[config.mk]
export PLATFORM = ihp-sg13g2
export DESIGN_NAME = dbus_lsu_initiator_flat
export DESIGN_NICKNAME = d
export VERILOG_FILES = /design/src/rtl/dbus_lsu_initiator_if.sv /design/src/rtl/dbus_lsu_initiator.sv /design/src/flat_wrapper.sv
export SDC_FILE = /design/constraint.sdc
export NUM_CORES = 1
export LEC_CHECK = 0
export ABC_CLOCK_PERIOD_IN_PS = 7900
export BUFFER_PORTS_ARGS = -buffer_cell sg13g2_buf_2
export CORE_ASPECT_RATIO = 0.6
export CORE_MARGIN = 20
export CORE_UTILIZATION = 40
export CTS_BUF_LIST = sg13g2_buf_16
export CTS_CLUSTER_DIAMETER = 50
export DETAILED_ROUTE_END_ITERATION = 10
export PLACE_DENSITY_LB_ADDON = 0.2
export SYNTH_ARGS = -nofsm -noshare
export SYNTH_HDL_FRONTEND = slang
export SYNTH_SLANG_ARGS = --single-unit
[constraint.sdc]
create_clock -name clk -period 7.9 [get_ports clk]
set_input_delay 1.58 -clock clk [delete_from_list [all_inputs] [get_ports clk]]
set_output_delay 1.58 -clock clk [all_outputs]
set_load 0.05 [all_outputs]
[src/rtl/dbus_lsu_initiator_if.sv]
// Pipeline-side and data-bus-side signals of the load/store initiator.
// The master modport is the initiator's view; slave is the pipeline/responder view.
interface dbus_lsu_initiator_if;
   logic        lsu_req;
   logic        lsu_we;
   logic [1:0]  lsu_size;
   logic        lsu_unsigned;
   logic [31:0] lsu_addr;
   logic [31:0] lsu_wdata;
   logic        lsu_done;
   logic [31:0] lsu_rdata;
   logic        lsu_err;
   logic [1:0]  lsu_err_code;
   logic        lsu_busy;
   logic        dbus_req;
   logic        dbus_w_en;
   logic [31:0] dbus_addr;
   logic [3:0]  dbus_sel;
   logic [31:0] dbus_wdata;
   logic [31:0] dbus_rdata;
   logic        dbus_ack;

   modport master (
      input  lsu_req, lsu_we, lsu_size, lsu_unsigned, lsu_addr, lsu_wdata,
      input  dbus_rdata, dbus_ack,
      output lsu_done, lsu_rdata, lsu_err, lsu_err_code, lsu_busy,
      output dbus_req, dbus_w_en, dbus_addr, dbus_sel, dbus_wdata
   );

   modport slave (
      output lsu_req, lsu_we, lsu_size, lsu_unsigned, lsu_addr, lsu_wdata,
      output dbus_rdata, dbus_ack,
      input  lsu_done, lsu_rdata, lsu_err, lsu_err_code, lsu_busy,
      input  dbus_req, dbus_w_en, dbus_addr, dbus_sel, dbus_wdata
   );
endinterface

[src/rtl/dbus_lsu_initiator.sv]
// Single-outstanding load/store initiator: alignment check, lane steering, bus wait, load extension.
// Define LSU_TIMEOUT_EN to add a WAIT-state watchdog that ends the access with err_code 10.
module dbus_lsu_initiator #(
   parameter int unsigned TIMEOUT_CYCLES = 255
) (
   input logic                   clk,
   input logic                   rst,
   dbus_lsu_initiator_if.master  io_bus
);

   if (TIMEOUT_CYCLES < 1 || TIMEOUT_CYCLES > 65535) begin : g_badTimeout
      $error("TIMEOUT_CYCLES must be in 1..65535");
   end

   typedef enum logic [1:0] {
      S_IDLE,
      S_WAIT,
      S_RESP
   } state_t;

   state_t      r_state;
   logic        r_we;
   logic        r_unsigned;
   logic [1:0]  r_size;
   logic [1:0]  r_addrLo;
   logic        r_done;
   logic        r_err;
   logic [1:0]  r_errCode;
   logic        r_busy;
   logic [31:0] r_rdata;
   logic        r_dbusReq;
   logic        r_dbusWen;
   logic [31:0] r_dbusAddr;
   logic [3:0]  r_dbusSel;
   logic [31:0] r_dbusWdata;

`ifdef LSU_TIMEOUT_EN
   localparam logic [15:0] TMO_LAST = 16'(TIMEOUT_CYCLES - 1);
   logic [15:0] r_tmoCnt;
`endif

   logic        w_misaligned;
   logic [3:0]  w_sel;
   logic [31:0] w_wdata;
   logic [7:0]  w_byte;
   logic [15:0] w_half;
   logic [31:0] w_loadExt;

   // Request-side decode works on the live pipeline operands in IDLE.
   always_comb begin
      w_misaligned = 1'b0;
      w_sel        = 4'b1111;
      w_wdata      = io_bus.lsu_wdata;
      case (io_bus.lsu_size)
         2'b00: begin
            w_sel   = 4'b0001 << io_bus.lsu_addr[1:0];
            w_wdata = {4{io_bus.lsu_wdata[7:0]}};
         end
         2'b01: begin
            w_misaligned = io_bus.lsu_addr[0];
            w_sel        = 4'b0011 << io_bus.lsu_addr[1:0];
            w_wdata      = {2{io_bus.lsu_wdata[15:0]}};
         end
         default: begin
            w_misaligned = (io_bus.lsu_addr[1:0] != 2'b00);
         end
      endcase
   end

   // Response-side extraction uses the operands latched at acceptance.
   always_comb begin
      w_byte = io_bus.dbus_rdata[{r_addrLo, 3'b000} +: 8];
      w_half = io_bus.dbus_rdata[{r_addrLo[1], 4'b0000} +: 16];
      case (r_size)
         2'b00:   w_loadExt = {{24{w_byte[7] & ~r_unsigned}}, w_byte};
         2'b01:   w_loadExt = {{16{w_half[15] & ~r_unsigned}}, w_half};
         default: w_loadExt = io_bus.dbus_rdata;
      endcase
      if (r_we) begin
         w_loadExt = '0;
      end
   end

   always_ff @(posedge clk or posedge rst) begin
      if (rst) begin
         r_state     <= S_IDLE;
         r_we        <= 1'b0;
         r_unsigned  <= 1'b0;
         r_size      <= 2'b00;
         r_addrLo    <= 2'b00;
         r_done      <= 1'b0;
         r_err       <= 1'b0;
         r_errCode   <= 2'b00;
         r_busy      <= 1'b0;
         r_rdata     <= '0;
         r_dbusReq   <= 1'b0;
         r_dbusWen   <= 1'b0;
         r_dbusAddr  <= '0;
         r_dbusSel   <= 4'b0000;
         r_dbusWdata <= '0;
`ifdef LSU_TIMEOUT_EN
         r_tmoCnt    <= '0;
`endif
      end else begin
         case (r_state)
            S_IDLE: begin
               if (io_bus.lsu_req) begin
                  r_we       <= io_bus.lsu_we;
                  r_unsigned <= io_bus.lsu_unsigned;
                  r_size     <= io_bus.lsu_size;
                  r_addrLo   <= io_bus.lsu_addr[1:0];
                  r_busy     <= 1'b1;
                  if (w_misaligned) begin
                     r_state   <= S_RESP;
                     r_done    <= 1'b1;
                     r_err     <= 1'b1;
                     r_errCode <= 2'b01;
                     r_rdata   <= '0;
                  end else begin
                     r_state     <= S_WAIT;
                     r_dbusReq   <= 1'b1;
                     r_dbusWen   <= io_bus.lsu_we;
                     r_dbusAddr  <= {io_bus.lsu_addr[31:2], 2'b00};
                     r_dbusSel   <= w_sel;
                     r_dbusWdata <= w_wdata;
`ifdef LSU_TIMEOUT_EN
                     r_tmoCnt    <= '0;
`endif
                  end
               end
            end

            // An ack in the expiry cycle takes priority over the timeout.
            S_WAIT: begin
               if (io_bus.dbus_ack) begin
                  r_state   <= S_RESP;
                  r_done    <= 1'b1;
                  r_err     <= 1'b0;
                  r_errCode <= 2'b00;
                  r_rdata   <= w_loadExt;
                  r_dbusReq <= 1'b0;
                  r_dbusWen <= 1'b0;
               end
`ifdef LSU_TIMEOUT_EN
               else if (r_tmoCnt == TMO_LAST) begin
                  r_state   <= S_RESP;
                  r_done    <= 1'b1;
                  r_err     <= 1'b1;
                  r_errCode <= 2'b10;
                  r_rdata   <= '0;
                  r_dbusReq <= 1'b0;
                  r_dbusWen <= 1'b0;
               end else begin
                  r_tmoCnt <= r_tmoCnt + 16'd1;
               end
`endif
            end

            S_RESP: begin
               r_state   <= S_IDLE;
               r_done    <= 1'b0;
               r_err     <= 1'b0;
               r_errCode <= 2'b00;
               r_rdata   <= '0;
               r_busy    <= 1'b0;
            end

            default: begin
               r_state <= S_IDLE;
            end
         endcase
      end
   end

   assign io_bus.lsu_done     = r_done;
   assign io_bus.lsu_rdata    = r_rdata;
   assign io_bus.lsu_err      = r_err;
   assign io_bus.lsu_err_code = r_errCode;
   assign io_bus.lsu_busy     = r_busy;
   assign io_bus.dbus_req     = r_dbusReq;
   assign io_bus.dbus_w_en    = r_dbusWen;
   assign io_bus.dbus_addr    = r_dbusAddr;
   assign io_bus.dbus_sel     = r_dbusSel;
   assign io_bus.dbus_wdata   = r_dbusWdata;

endmodule
[src/flat_wrapper.sv]
// flat-port wrapper written by rule: the top's interface ports become plain ports
module dbus_lsu_initiator_flat 
#(
   parameter int unsigned TIMEOUT_CYCLES = 255
)
  (clk, rst, io_bus_lsu_req, io_bus_lsu_we, io_bus_lsu_size, io_bus_lsu_unsigned, io_bus_lsu_addr, io_bus_lsu_wdata, io_bus_dbus_rdata, io_bus_dbus_ack, io_bus_lsu_done, io_bus_lsu_rdata, io_bus_lsu_err, io_bus_lsu_err_code, io_bus_lsu_busy, io_bus_dbus_req, io_bus_dbus_w_en, io_bus_dbus_addr, io_bus_dbus_sel, io_bus_dbus_wdata);
  dbus_lsu_initiator_if io_bus_i ();
  input logic clk;
  input logic rst;
  input wire logic [$bits(io_bus_i.lsu_req)-1:0] io_bus_lsu_req;
  input wire logic [$bits(io_bus_i.lsu_we)-1:0] io_bus_lsu_we;
  input wire logic [$bits(io_bus_i.lsu_size)-1:0] io_bus_lsu_size;
  input wire logic [$bits(io_bus_i.lsu_unsigned)-1:0] io_bus_lsu_unsigned;
  input wire logic [$bits(io_bus_i.lsu_addr)-1:0] io_bus_lsu_addr;
  input wire logic [$bits(io_bus_i.lsu_wdata)-1:0] io_bus_lsu_wdata;
  input wire logic [$bits(io_bus_i.dbus_rdata)-1:0] io_bus_dbus_rdata;
  input wire logic [$bits(io_bus_i.dbus_ack)-1:0] io_bus_dbus_ack;
  output wire logic [$bits(io_bus_i.lsu_done)-1:0] io_bus_lsu_done;
  output wire logic [$bits(io_bus_i.lsu_rdata)-1:0] io_bus_lsu_rdata;
  output wire logic [$bits(io_bus_i.lsu_err)-1:0] io_bus_lsu_err;
  output wire logic [$bits(io_bus_i.lsu_err_code)-1:0] io_bus_lsu_err_code;
  output wire logic [$bits(io_bus_i.lsu_busy)-1:0] io_bus_lsu_busy;
  output wire logic [$bits(io_bus_i.dbus_req)-1:0] io_bus_dbus_req;
  output wire logic [$bits(io_bus_i.dbus_w_en)-1:0] io_bus_dbus_w_en;
  output wire logic [$bits(io_bus_i.dbus_addr)-1:0] io_bus_dbus_addr;
  output wire logic [$bits(io_bus_i.dbus_sel)-1:0] io_bus_dbus_sel;
  output wire logic [$bits(io_bus_i.dbus_wdata)-1:0] io_bus_dbus_wdata;
  assign io_bus_i.lsu_req = io_bus_lsu_req;
  assign io_bus_i.lsu_we = io_bus_lsu_we;
  assign io_bus_i.lsu_size = io_bus_lsu_size;
  assign io_bus_i.lsu_unsigned = io_bus_lsu_unsigned;
  assign io_bus_i.lsu_addr = io_bus_lsu_addr;
  assign io_bus_i.lsu_wdata = io_bus_lsu_wdata;
  assign io_bus_i.dbus_rdata = io_bus_dbus_rdata;
  assign io_bus_i.dbus_ack = io_bus_dbus_ack;
  assign io_bus_lsu_done = io_bus_i.lsu_done;
  assign io_bus_lsu_rdata = io_bus_i.lsu_rdata;
  assign io_bus_lsu_err = io_bus_i.lsu_err;
  assign io_bus_lsu_err_code = io_bus_i.lsu_err_code;
  assign io_bus_lsu_busy = io_bus_i.lsu_busy;
  assign io_bus_dbus_req = io_bus_i.dbus_req;
  assign io_bus_dbus_w_en = io_bus_i.dbus_w_en;
  assign io_bus_dbus_addr = io_bus_i.dbus_addr;
  assign io_bus_dbus_sel = io_bus_i.dbus_sel;
  assign io_bus_dbus_wdata = io_bus_i.dbus_wdata;
  dbus_lsu_initiator #(.TIMEOUT_CYCLES(TIMEOUT_CYCLES)) u_core (.clk(clk), .rst(rst), .io_bus(io_bus_i));
endmodule
Word-level counts from Yosys, hierarchy flattened:

Cells that the tools add are included.

* bits in registers: 113
* bits in latches: 0
* memory bits (writable): 0
* ROM bits: 0
* input bits: 104
* output and inout port bits: 107
* logic and storage cells: 75
* memories: 0

* $add $sub $neg: 0
* multipliers: 0
* divide/modulo/power cells: 0
* order comparisons: 0
* equality and inequality tests: 8
* shifts and indexed selects: 4
* mux-type cells: 31
* bitwise logic cells: 4
* reductions and logical operators: 13

Operators by type and width (number)
* 32-bit 2-to-1 mux: 4
* 32-bit case mux with 2 select lines: 2
* 32-bit case mux with 3 select lines: 1
* 32-bit by 6-bit indexed part select with 16-bit output: 1
* 32-bit by 6-bit indexed part select with 8-bit output: 1
* 2-bit 2-to-1 mux: 6
* 1-bit 2-to-1 mux: 9
* 1-bit case mux with 2 select lines: 4
* 4-bit case mux with 2 select lines: 1
* 4-bit AND reduction: 2
* 2-bit by 1-bit == test with 1-bit output, second input constant: 3
* 2-bit logical NOT: 3
* 2-bit != test, second input constant: 3
* 1-bit case mux with 3 select lines: 2
* 2-bit case mux with 3 select lines: 1
* 2-bit AND reduction: 3
* 2-bit nonzero test: 3
* 2-bit case mux with 2 select lines: 1
* 1-bit by 2-bit << shifter with 4-bit output, first input constant: 1
* 2-bit by 2-bit << shifter with 4-bit output, first input constant: 1
* 3-bit AND reduction: 1
* 3-bit nonzero test: 1
* 1-bit AND: 2
* 2-bit == test, second input constant: 1
* other kinds (2): 3

Logic depth before layout (Yosys ltp):

Gate-level depths: netlist of run 1.

* depth after elaboration: 6
* gate-level depth with buffers: 8

Worst setup path after synthesis of run 1:

OpenSTA, ideal clock, no wires.

* path kind: input port to flip-flop
* from: input io_bus_lsu_size[1]
* to: register u_core.r_dbusAddr[10], in the netlist u_core.io_bus.dbus_addr[10]
* setup time: 0.121 ns
* arrival time: 2.264 ns
* path slack: 5.516 ns
* stages on the path: 8
* path buffers: 4
* cell sequence: buf_4 > or2_1 > buf_2 > nand2_2 > nand2_2 > buf_8 > buf_16 > mux2_1

* longest elaborated chain between the ends: 4

RTL lines
* from (decl): line flat_wrapper.sv:12 `input wire logic [$bits(io_bus_i.lsu_size)-1:0] io_bus_lsu_size;`
* 2-bit by 1-bit == test with 1-bit output or 2-bit logical NOT (tied branches): line dbus_lsu_initiator.sv:54 `case (io_bus.lsu_size)`
* 1-bit case mux with 2 select lines *: line dbus_lsu_initiator.sv:54
* 1-bit inverter (no source line) *
* 3-bit AND reduction (no source line) *
* to (signal assigned): line dbus_lsu_initiator.sv:123 `r_dbusAddr <= {io_bus.lsu_addr[31:2], 2'b00};`
* to (decl): line dbus_lsu_initiator.sv:33 `logic [31:0] r_dbusAddr;`

Mark *: on every way between the ends. The rest lies on a longest branch, timed or not.
A chain may end at the register's enable or synchronous reset.

Worst setup path in the final report of run 1:

* from: input io_bus_lsu_size[1]
* to: register u_core.r_dbusAddr[27], in the netlist u_core.io_bus.dbus_addr[27]

The elaborated chain is that of the path after synthesis.

==> results of run 1 <==
-- worst max path at each step --
stage	start	to	slack, ns
finish	io_bus_lsu_size[1]	u_core.io_bus.dbus_addr[27]	4.88
floorplan	rst	u_core.io_bus.dbus_addr[10]	4.21
detailed placement	io_bus_lsu_size[1]	u_core.io_bus.dbus_wdata[19]	4.65
CTS	io_bus_lsu_size[1]	u_core.io_bus.dbus_addr[28]	4.90
global placement	io_bus_lsu_size[1]	u_core.io_bus.dbus_addr[26]	4.72
global route	io_bus_lsu_size[1]	u_core.io_bus.dbus_addr[31]	4.77
-- cells by family after synthesis --
group                  after synthesis  share of synthesized area (%)
AO/OA/AOI/OAI                       98                           9.31
flip-flops                         111                           53.8
other                                1                         0.0718
multiplexers                        85                           15.7
buffers and inverters               58                           7.29
AND/OR/NAND/NOR                    152                           13.9
-- cell usage in the layout (no fill, tap or decap), types with 3 or more instances in the layout --
master / count
a22oi_1: 20
nor2_1: 6
buf_1: 62
and4_1: 8
buf_2: 207
nand2_1: 31
dfrbpq_1: 111
tielo: 3
and2_1: 4
buf_16: 17
o21ai_1: 56
nand3_1: 52
mux2_1: 83
nand3b_1: 7
a21oi_1: 18
or2_1: 10
inv_1: 7
nand2b_1: 12
nor2b_1: 12
a21o_1: 3
-- cell type report --
class | instances | area, um2 | area share, %
Sequential cell | 111 | 5440 | 43.4
Multi-Input combinational cell | 335 | 3920 | 31.3
Timing Repair Buffer | 269 | 2330 | 18.6
Clock buffer | 17 | 771 | 6.15
Inverter | 7 | 39.9 | 0.319
Tie cell | 3 | 21.8 | 0.174
Clock inverter | 1 | 5.44 | 0.0434
-- per-stage QoR --
| stage | power [mW] | hold WS [ns] |
|---|---|---|
| after floorplan | 1.62 | 0.302 |
| after global placement | 1.83 | 0.281 |
| after detailed placement | 1.84 | 0.280 |
| after CTS | 2.31 | 0.288 |
| after global routing | 2.38 | 0.296 |
| final | 2.29 | 0.284 |
-- power by group through the flow --
stage | registers, mW | logic, mW | clock network (mW)
global route | 1.09 | 0.796 | 0.493
finish | 1.07 | 0.750 | 0.468
CTS | 1.08 | 0.756 | 0.475
floorplan | 1.35 | 0.274 | 0
detailed placement | 1.08 | 0.754 | 0
global placement | 1.08 | 0.747 | 0
-- layer usage --
metal | GRT usage, % | part of all wire [%]
Metal5 | 0 | 0
Metal4 | 0.191 | 1.8
Metal3 | 14.1 | 48
Metal2 | 19.1 | 50
-- flip-flops by register name, indices dropped and copies added (netlist names), 2 cells and up --
register	flops
u_core.io_bus.dbus_sel	4
u_core.r_addrLo	2
u_core.io_bus.lsu_rdata	32
u_core.r_state	2
u_core.io_bus.dbus_wdata	32
u_core.r_size	2
u_core.io_bus.dbus_addr	30
-- worst max-delay path: stages --
cell	delay, ns
buf_2	0.08
buf_1	0.16
a21o_1	0.16
nand2_2	0.08
nand2_2	0.12
buf_1	0.21
buf_1	0.25
buf_1	0.26
mux2_1	0.22
==> results.md, run 1 <==
* Metal4 routed WL at 451 um
* Gr usage total at about 8%
* RSZ-0062 raised after global routing: no
* Max-fanout violation count at 1
* Clk buf depth at 2
* Worst rel slew slack at between 80 and 90%
* Post-Syn Instances at ~500
* Top-count cell post-synth: dfrbpq_1
* Placed cell areas at 11,800 um2
* Design Area, Final at between 10,000 and 15,000 um2
* Yosys warning count at 1
* Clock sinks at 111
* Worst Slack Setup Final at slightly below 5 ns
* Max Clk Rate at between 300 and 400 MHz
* Cell variety after synth at 32
* Clk pwr share at 20.4%
* Die Ht at ~160 um
* Min-delay src: u_core.io_bus.dbus_req
* Post-CTS setup buffers at 0
* Worst Path Arrival at between 3 and 4 ns
* Diode count at 0
* Placed cell count at approximately 730
* Wl on Metal2 at approximately 12,000 um
* Hold Path Cell Cnt at 2
* Final Wtd Congestion at 0.586
* Worst-path fanout max at 8
* Violated checks: fanout limit
* Tapcells inserted at 0
* DPL Wire Length at ~21,000 um
* Final wirelength at around 25,000 um
* Internal at approximately 1.6 mW
* Via Count at approximately 4,500
* Setup TNS at 0 ns
* Per-cell routed wire length at 33.5 um
* Reg2reg start: u_core.r_state[0]
* Hold endpoint: u_core.io_bus.dbus_req
* Max_cap viols at 0
* Non-filler instance count after layout at between 700 and 800
* CTS root buf: buf_16
* Seq/Total Area, Yosys at 53.8%
* Die Span X at roughly 250 um
* CTS tree: built
* Share of cells above drive strength 1 at about 31%
* Core ar. at ~24,000 um2
* Avg Vias per Cell at 6.11
* PortBufs at approximately 210
* Worst-margin pin slew at ~0.42 ns
* H-Tree Level Count at 4
* Power per Cell Area at approximately 180 nW/um2
* CP endpoint kind: flip-flop
* Area contributors post-synth: dfrbpq_1 54%, mux2_1 15%, o21ai_1 5.0%
* TritonRoute pass-1 iters at 4
* Syn avg cell area at roughly 20 um2
* Fillers at 1,322
* Sw Ratio at a little under a third
* Layout Nets at about 850
* # setup viols final at 0
* Synth top area share at 53.8%
* Post_cts resized at 0
* VDD IR max at between 1 and 1.5 mV
* Outcome: complete, but fails checks
* P&R area growth vs syn at 24.0%
* Final hold vios at 0
* CTS clock-pin slew for the worst setup and hold paths at 0.03 ns
* Setup Crit Path Kind: in2reg
* Vias in the first global route at 4,954
* Final Skew at roughly 0.0023 ns
* Mapped cell area at a little over 10,000 um2
* GR Overflow Total at 0
* Clock Latency Late Sink at about 0.21 ns
* Min Tclk post-route at slightly above 3 ns
* FP Rows at 31
* FF-to-FF End: u_core.io_bus.dbus_addr[27]
* Detail Route Metal3 WL at roughly 12,000 um
* Final Util at 52.2%
* CTS hold repair buffers at 0
* Worst reg2reg path depth at 7
* Initial DRC count at between 150 and 200
* Sequential power share at 46.9%
* Initial core utilization at between 40 and 50%
* Critical path data required time at roughly 8 ns
* Slew Limit Fails at 0
* Sw power at just over 0.7 mW
* First-pass GRT wire length at ~37,000 um
* Num ports at about 210
* Largest net degree at the start of global routing at 17
* LEAKAGE at around 810 nW
* Place WS at 4.65 ns
* Flops & latches, synth at between 100 and 150
* Primary FF master, synth: dfrbpq_1
* Startpoint types: primary input
* Remaining DRCs at 0
* Die ar. at 40,000 um2
* Combinational share of power at around a third
* Cts bufs inserted at 17
* Commonest cells in the netlist: 111 x dfrbpq_1, 83 x mux2_1, 56 x o21ai_1
* Period utilisation layout at a little under two fifths
* R2R setup slack at about 6.3 ns
* HP Class: reg2reg
* Antenna Violating Nets Remaining at 0
* Leading area contributor after synthesis: dfrbpq_1
* Initial antenna violation count at 0
Note: power is estimated with default switching activity, not from simulation.
==> run 2, diff against run 1 <==
- ABC_CLOCK_PERIOD_IN_PS: 7900 -> 3100
- clock period: 7.9 -> 3.1 ns (I/O delays scaled with it)
==> run 2 against run 1 <==
Against the previous run:
- the run still ends with fanout limit unresolved
- cell count is 0.13% higher
- critical path type unchanged
- clock power rose to 2.5 times the previous value
- non-clock buffer count increased by 1
- first-iteration DRC count up 6.7%
- setup slack worse by 3.4 ns
- combinational power increased to 2.5 times the previous value
- flip-flop and latch count unchanged
- clock skew is 0.0029 ns higher
- clock-buffer cell count did not move
==> results.md, run 2 (synthesis gave the netlist of run 1 again) <==
* Critical path data required time at 3.19 ns (-4.80 ns)
* Clock Latency Late Sink at 0.21 ns (about the same)
* Non-filler instance count after layout at 744 (+0.13%)
* Share of cells above drive strength 1 at 30.9% (-0.042 points)
* LEAKAGE at 807 nW (-0.47%)
* Clk buf depth at 2 (unchanged)
* Worst reg2reg path depth at 6 (-1)
* Largest net degree at the start of global routing at 17 (unchanged)
* P&R area growth vs syn at 24.0% (about the same)
* Final Util at 52.2% (about the same)
* Initial core utilization at 42.1% (unchanged)
* Avg Vias per Cell at 6.20 (+1.4%)
* Cts bufs inserted at 17 (unchanged)
* CP endpoint kind: flip-flop
* WP depth at 7 (-2)
* Crit path max-delay family: simple AND/OR/NAND/NOR gates
* Total power draw at 5.86 mW (+160%)
* Slowest CP cell: nand3_1
* Max-fanout violation count at 1 (unchanged)
* PortBufs at 207 (unchanged)
* Final Skew at 0.00524 ns (+0.00289 ns)
* Min Tclk post-route at ~1.7 ns
* Diode count at 0 (unchanged)
* Per-cell routed wire length at 34.0 um (+1.4%)
* CTS root buf: buf_16
* First-pass GRT wire length at 37,200 um (+1.2%)
* CTS hold repair buffers at 0 (unchanged)
* FP Rows at 31 (unchanged)
* Core ar. at 24,000 um2 (unchanged)
* Tapcells inserted at 0 (unchanged)
* Vias in the first global route at 5,139 (+3.7%)
* FF-to-FF End: u_core.io_bus.lsu_rdata[6]
* Max incr delay on CP at 0.36 ns (+0.10 ns)
* TritonRoute pass-1 iters at 4 (unchanged)
* Max Clk Rate at 601 MHz
* Die ar. at 40,000 um2 (unchanged)
* Clock sinks at 111 (unchanged)
* HP Class: reg2reg
* Num ports at 211 (unchanged)
* DPL Wire Length at 21,000 um (+2.2%)
* Setup TNS at 0 ns (unchanged)
* Placed cell count at 726 (+0.14%)
* Antenna Violating Nets Remaining at 0 (unchanged)
* Outcome: complete, but fails checks
* Reg2reg start: u_core.r_state[1]
* RSZ-0062 raised after global routing: no
* Post-CTS setup buffers at 0 (unchanged)
* CTS clock-pin slew for the worst setup and hold paths at 0.03 ns (about the same)
* Gr usage total at 8.27% (+0.068 points)
* Worst rel slew slack at 84.9% (+1.7 points)
* Final hold vios at 0 (unchanged)
* GR Overflow Total at 0 (unchanged)
* Worst path cell trace: buf_2 > or2_1 > nand3_1 > buf_1 > buf_1 > nand3_1 > o21ai_1
* Worst Path Arrival at 1.75 ns (-1.36 ns)
* Slew Limit Fails at 0 (unchanged)
* Commonest non-fill, non-tap cell in the layout: buf_2
* Die Ht at 163 um (unchanged)
* Startpoint types: primary input
* Worst-margin pin slew at 0.378 ns (-0.0436 ns)
* Post_cts resized at 0 (unchanged)
* VDD IR max at 3.07 mV (+120%)
* Worst-path fanout max at 8 (unchanged)
* Period utilisation layout at 53.6%
* Setup Crit Path Kind: in2reg
* Die Span X at 245 um (unchanged)
* Max_cap viols at 0 (unchanged)
* Power per Cell Area at 467 nW/um2 (+160%)
* # setup viols final at 0 (unchanged)
* H-Tree Level Count at 4 (unchanged)
* Initial antenna violation count at 0 (unchanged)
* Hold endpoint: u_core.io_bus.lsu_rdata[17]
* Initial DRC count at 176 (+6.7%)
* R2R setup slack at 1.68 ns (-4.63 ns)
* Violated checks: fanout limit
* CTS tree: built
* Most frequent cells in the layout: 207 x buf_2, 111 x dfrbpq_1, 83 x mux2_1
* Buf/Inv on CP at 3 (-2)
* Final Wtd Congestion at 0.586 (about the same)
* Remaining DRCs at 0 (unchanged)
* Hold Path Cell Cnt at 2 (unchanged)
* Min-delay src: u_core.io_bus.lsu_rdata[17]
* Via Count at 4,611 (+1.5%)
* Final wirelength at 25,300 um (+1.6%)
* Layout Nets at 849 (+0.12%)
run 2: cell count changes in the layout (fill, tap and decap cells not counted), sizes merged:
| cell | change |
|---|---|
| buf | +1 |
run 2: per-stage QoR:
step / area (um2) / setup WS, ns / hold WS (ns)
after floorplan: 10100 / 0.367 / 0.302
after global placement: 11800 / 1.28 / 0.281
after detailed placement: 11800 / 1.21 / 0.283
after CTS: 12500 / 1.45 / 0.291
after global routing: 12500 / 1.37 / 0.306
final: 12500 / 1.44 / 0.288
run 2: where the power goes:
group	internal (mW)	switching, mW
registers	2.56	0.188
clock network	0.792	0.402
logic	0.644	1.27
run 2: layout make-up:
type / count / area, um2
inverter: 7 / 39.9
sequential: 111 / 5440
fill: 1332 / 11500
timing repair buffer: 270 / 2340
clock inverter: 1 / 5.44
tie: 3 / 21.8
clock buffer: 17 / 771
multi-input combinational: 335 / 3920
run 2: how the worst max path moves through the flow:
| stage | start | to | slack (ns) |
|---|---|---|---|
| final | io_bus_lsu_size[1] | u_core.io_bus.lsu_rdata[6] | 1.44 |
| after global placement | io_bus_lsu_size[1] | u_core.io_bus.dbus_addr[29] | 1.28 |
| after floorplan | rst | u_core.io_bus.dbus_addr[10] | 0.37 |
| after CTS | io_bus_lsu_size[1] | u_core.io_bus.dbus_addr[29] | 1.45 |
| after global routing | io_bus_lsu_size[1] | u_core.io_bus.lsu_rdata[6] | 1.37 |
| after detailed placement | io_bus_lsu_size[1] | u_core.io_bus.lsu_rdata[6] | 1.21 |
run 2: metal layers:
layer | share of wire [%] | GRT usage, % | wire [um] | vias to the layer above
Metal4 | 1.3 | 0.157 | 322 | 2
Metal2 | 50 | 18.9 | 12600 | 2198
Metal1 | - | - | - | 2351
Metal5 | 0.024 | 0 | 6 | -
Metal3 | 49 | 14.5 | 12300 | 60
run 2: worst min-delay path: stages, from the launching register on:
cell and delay [ns]:
dfrbpq_1 0.17, nand3_1 0.04, o21ai_1 0.04
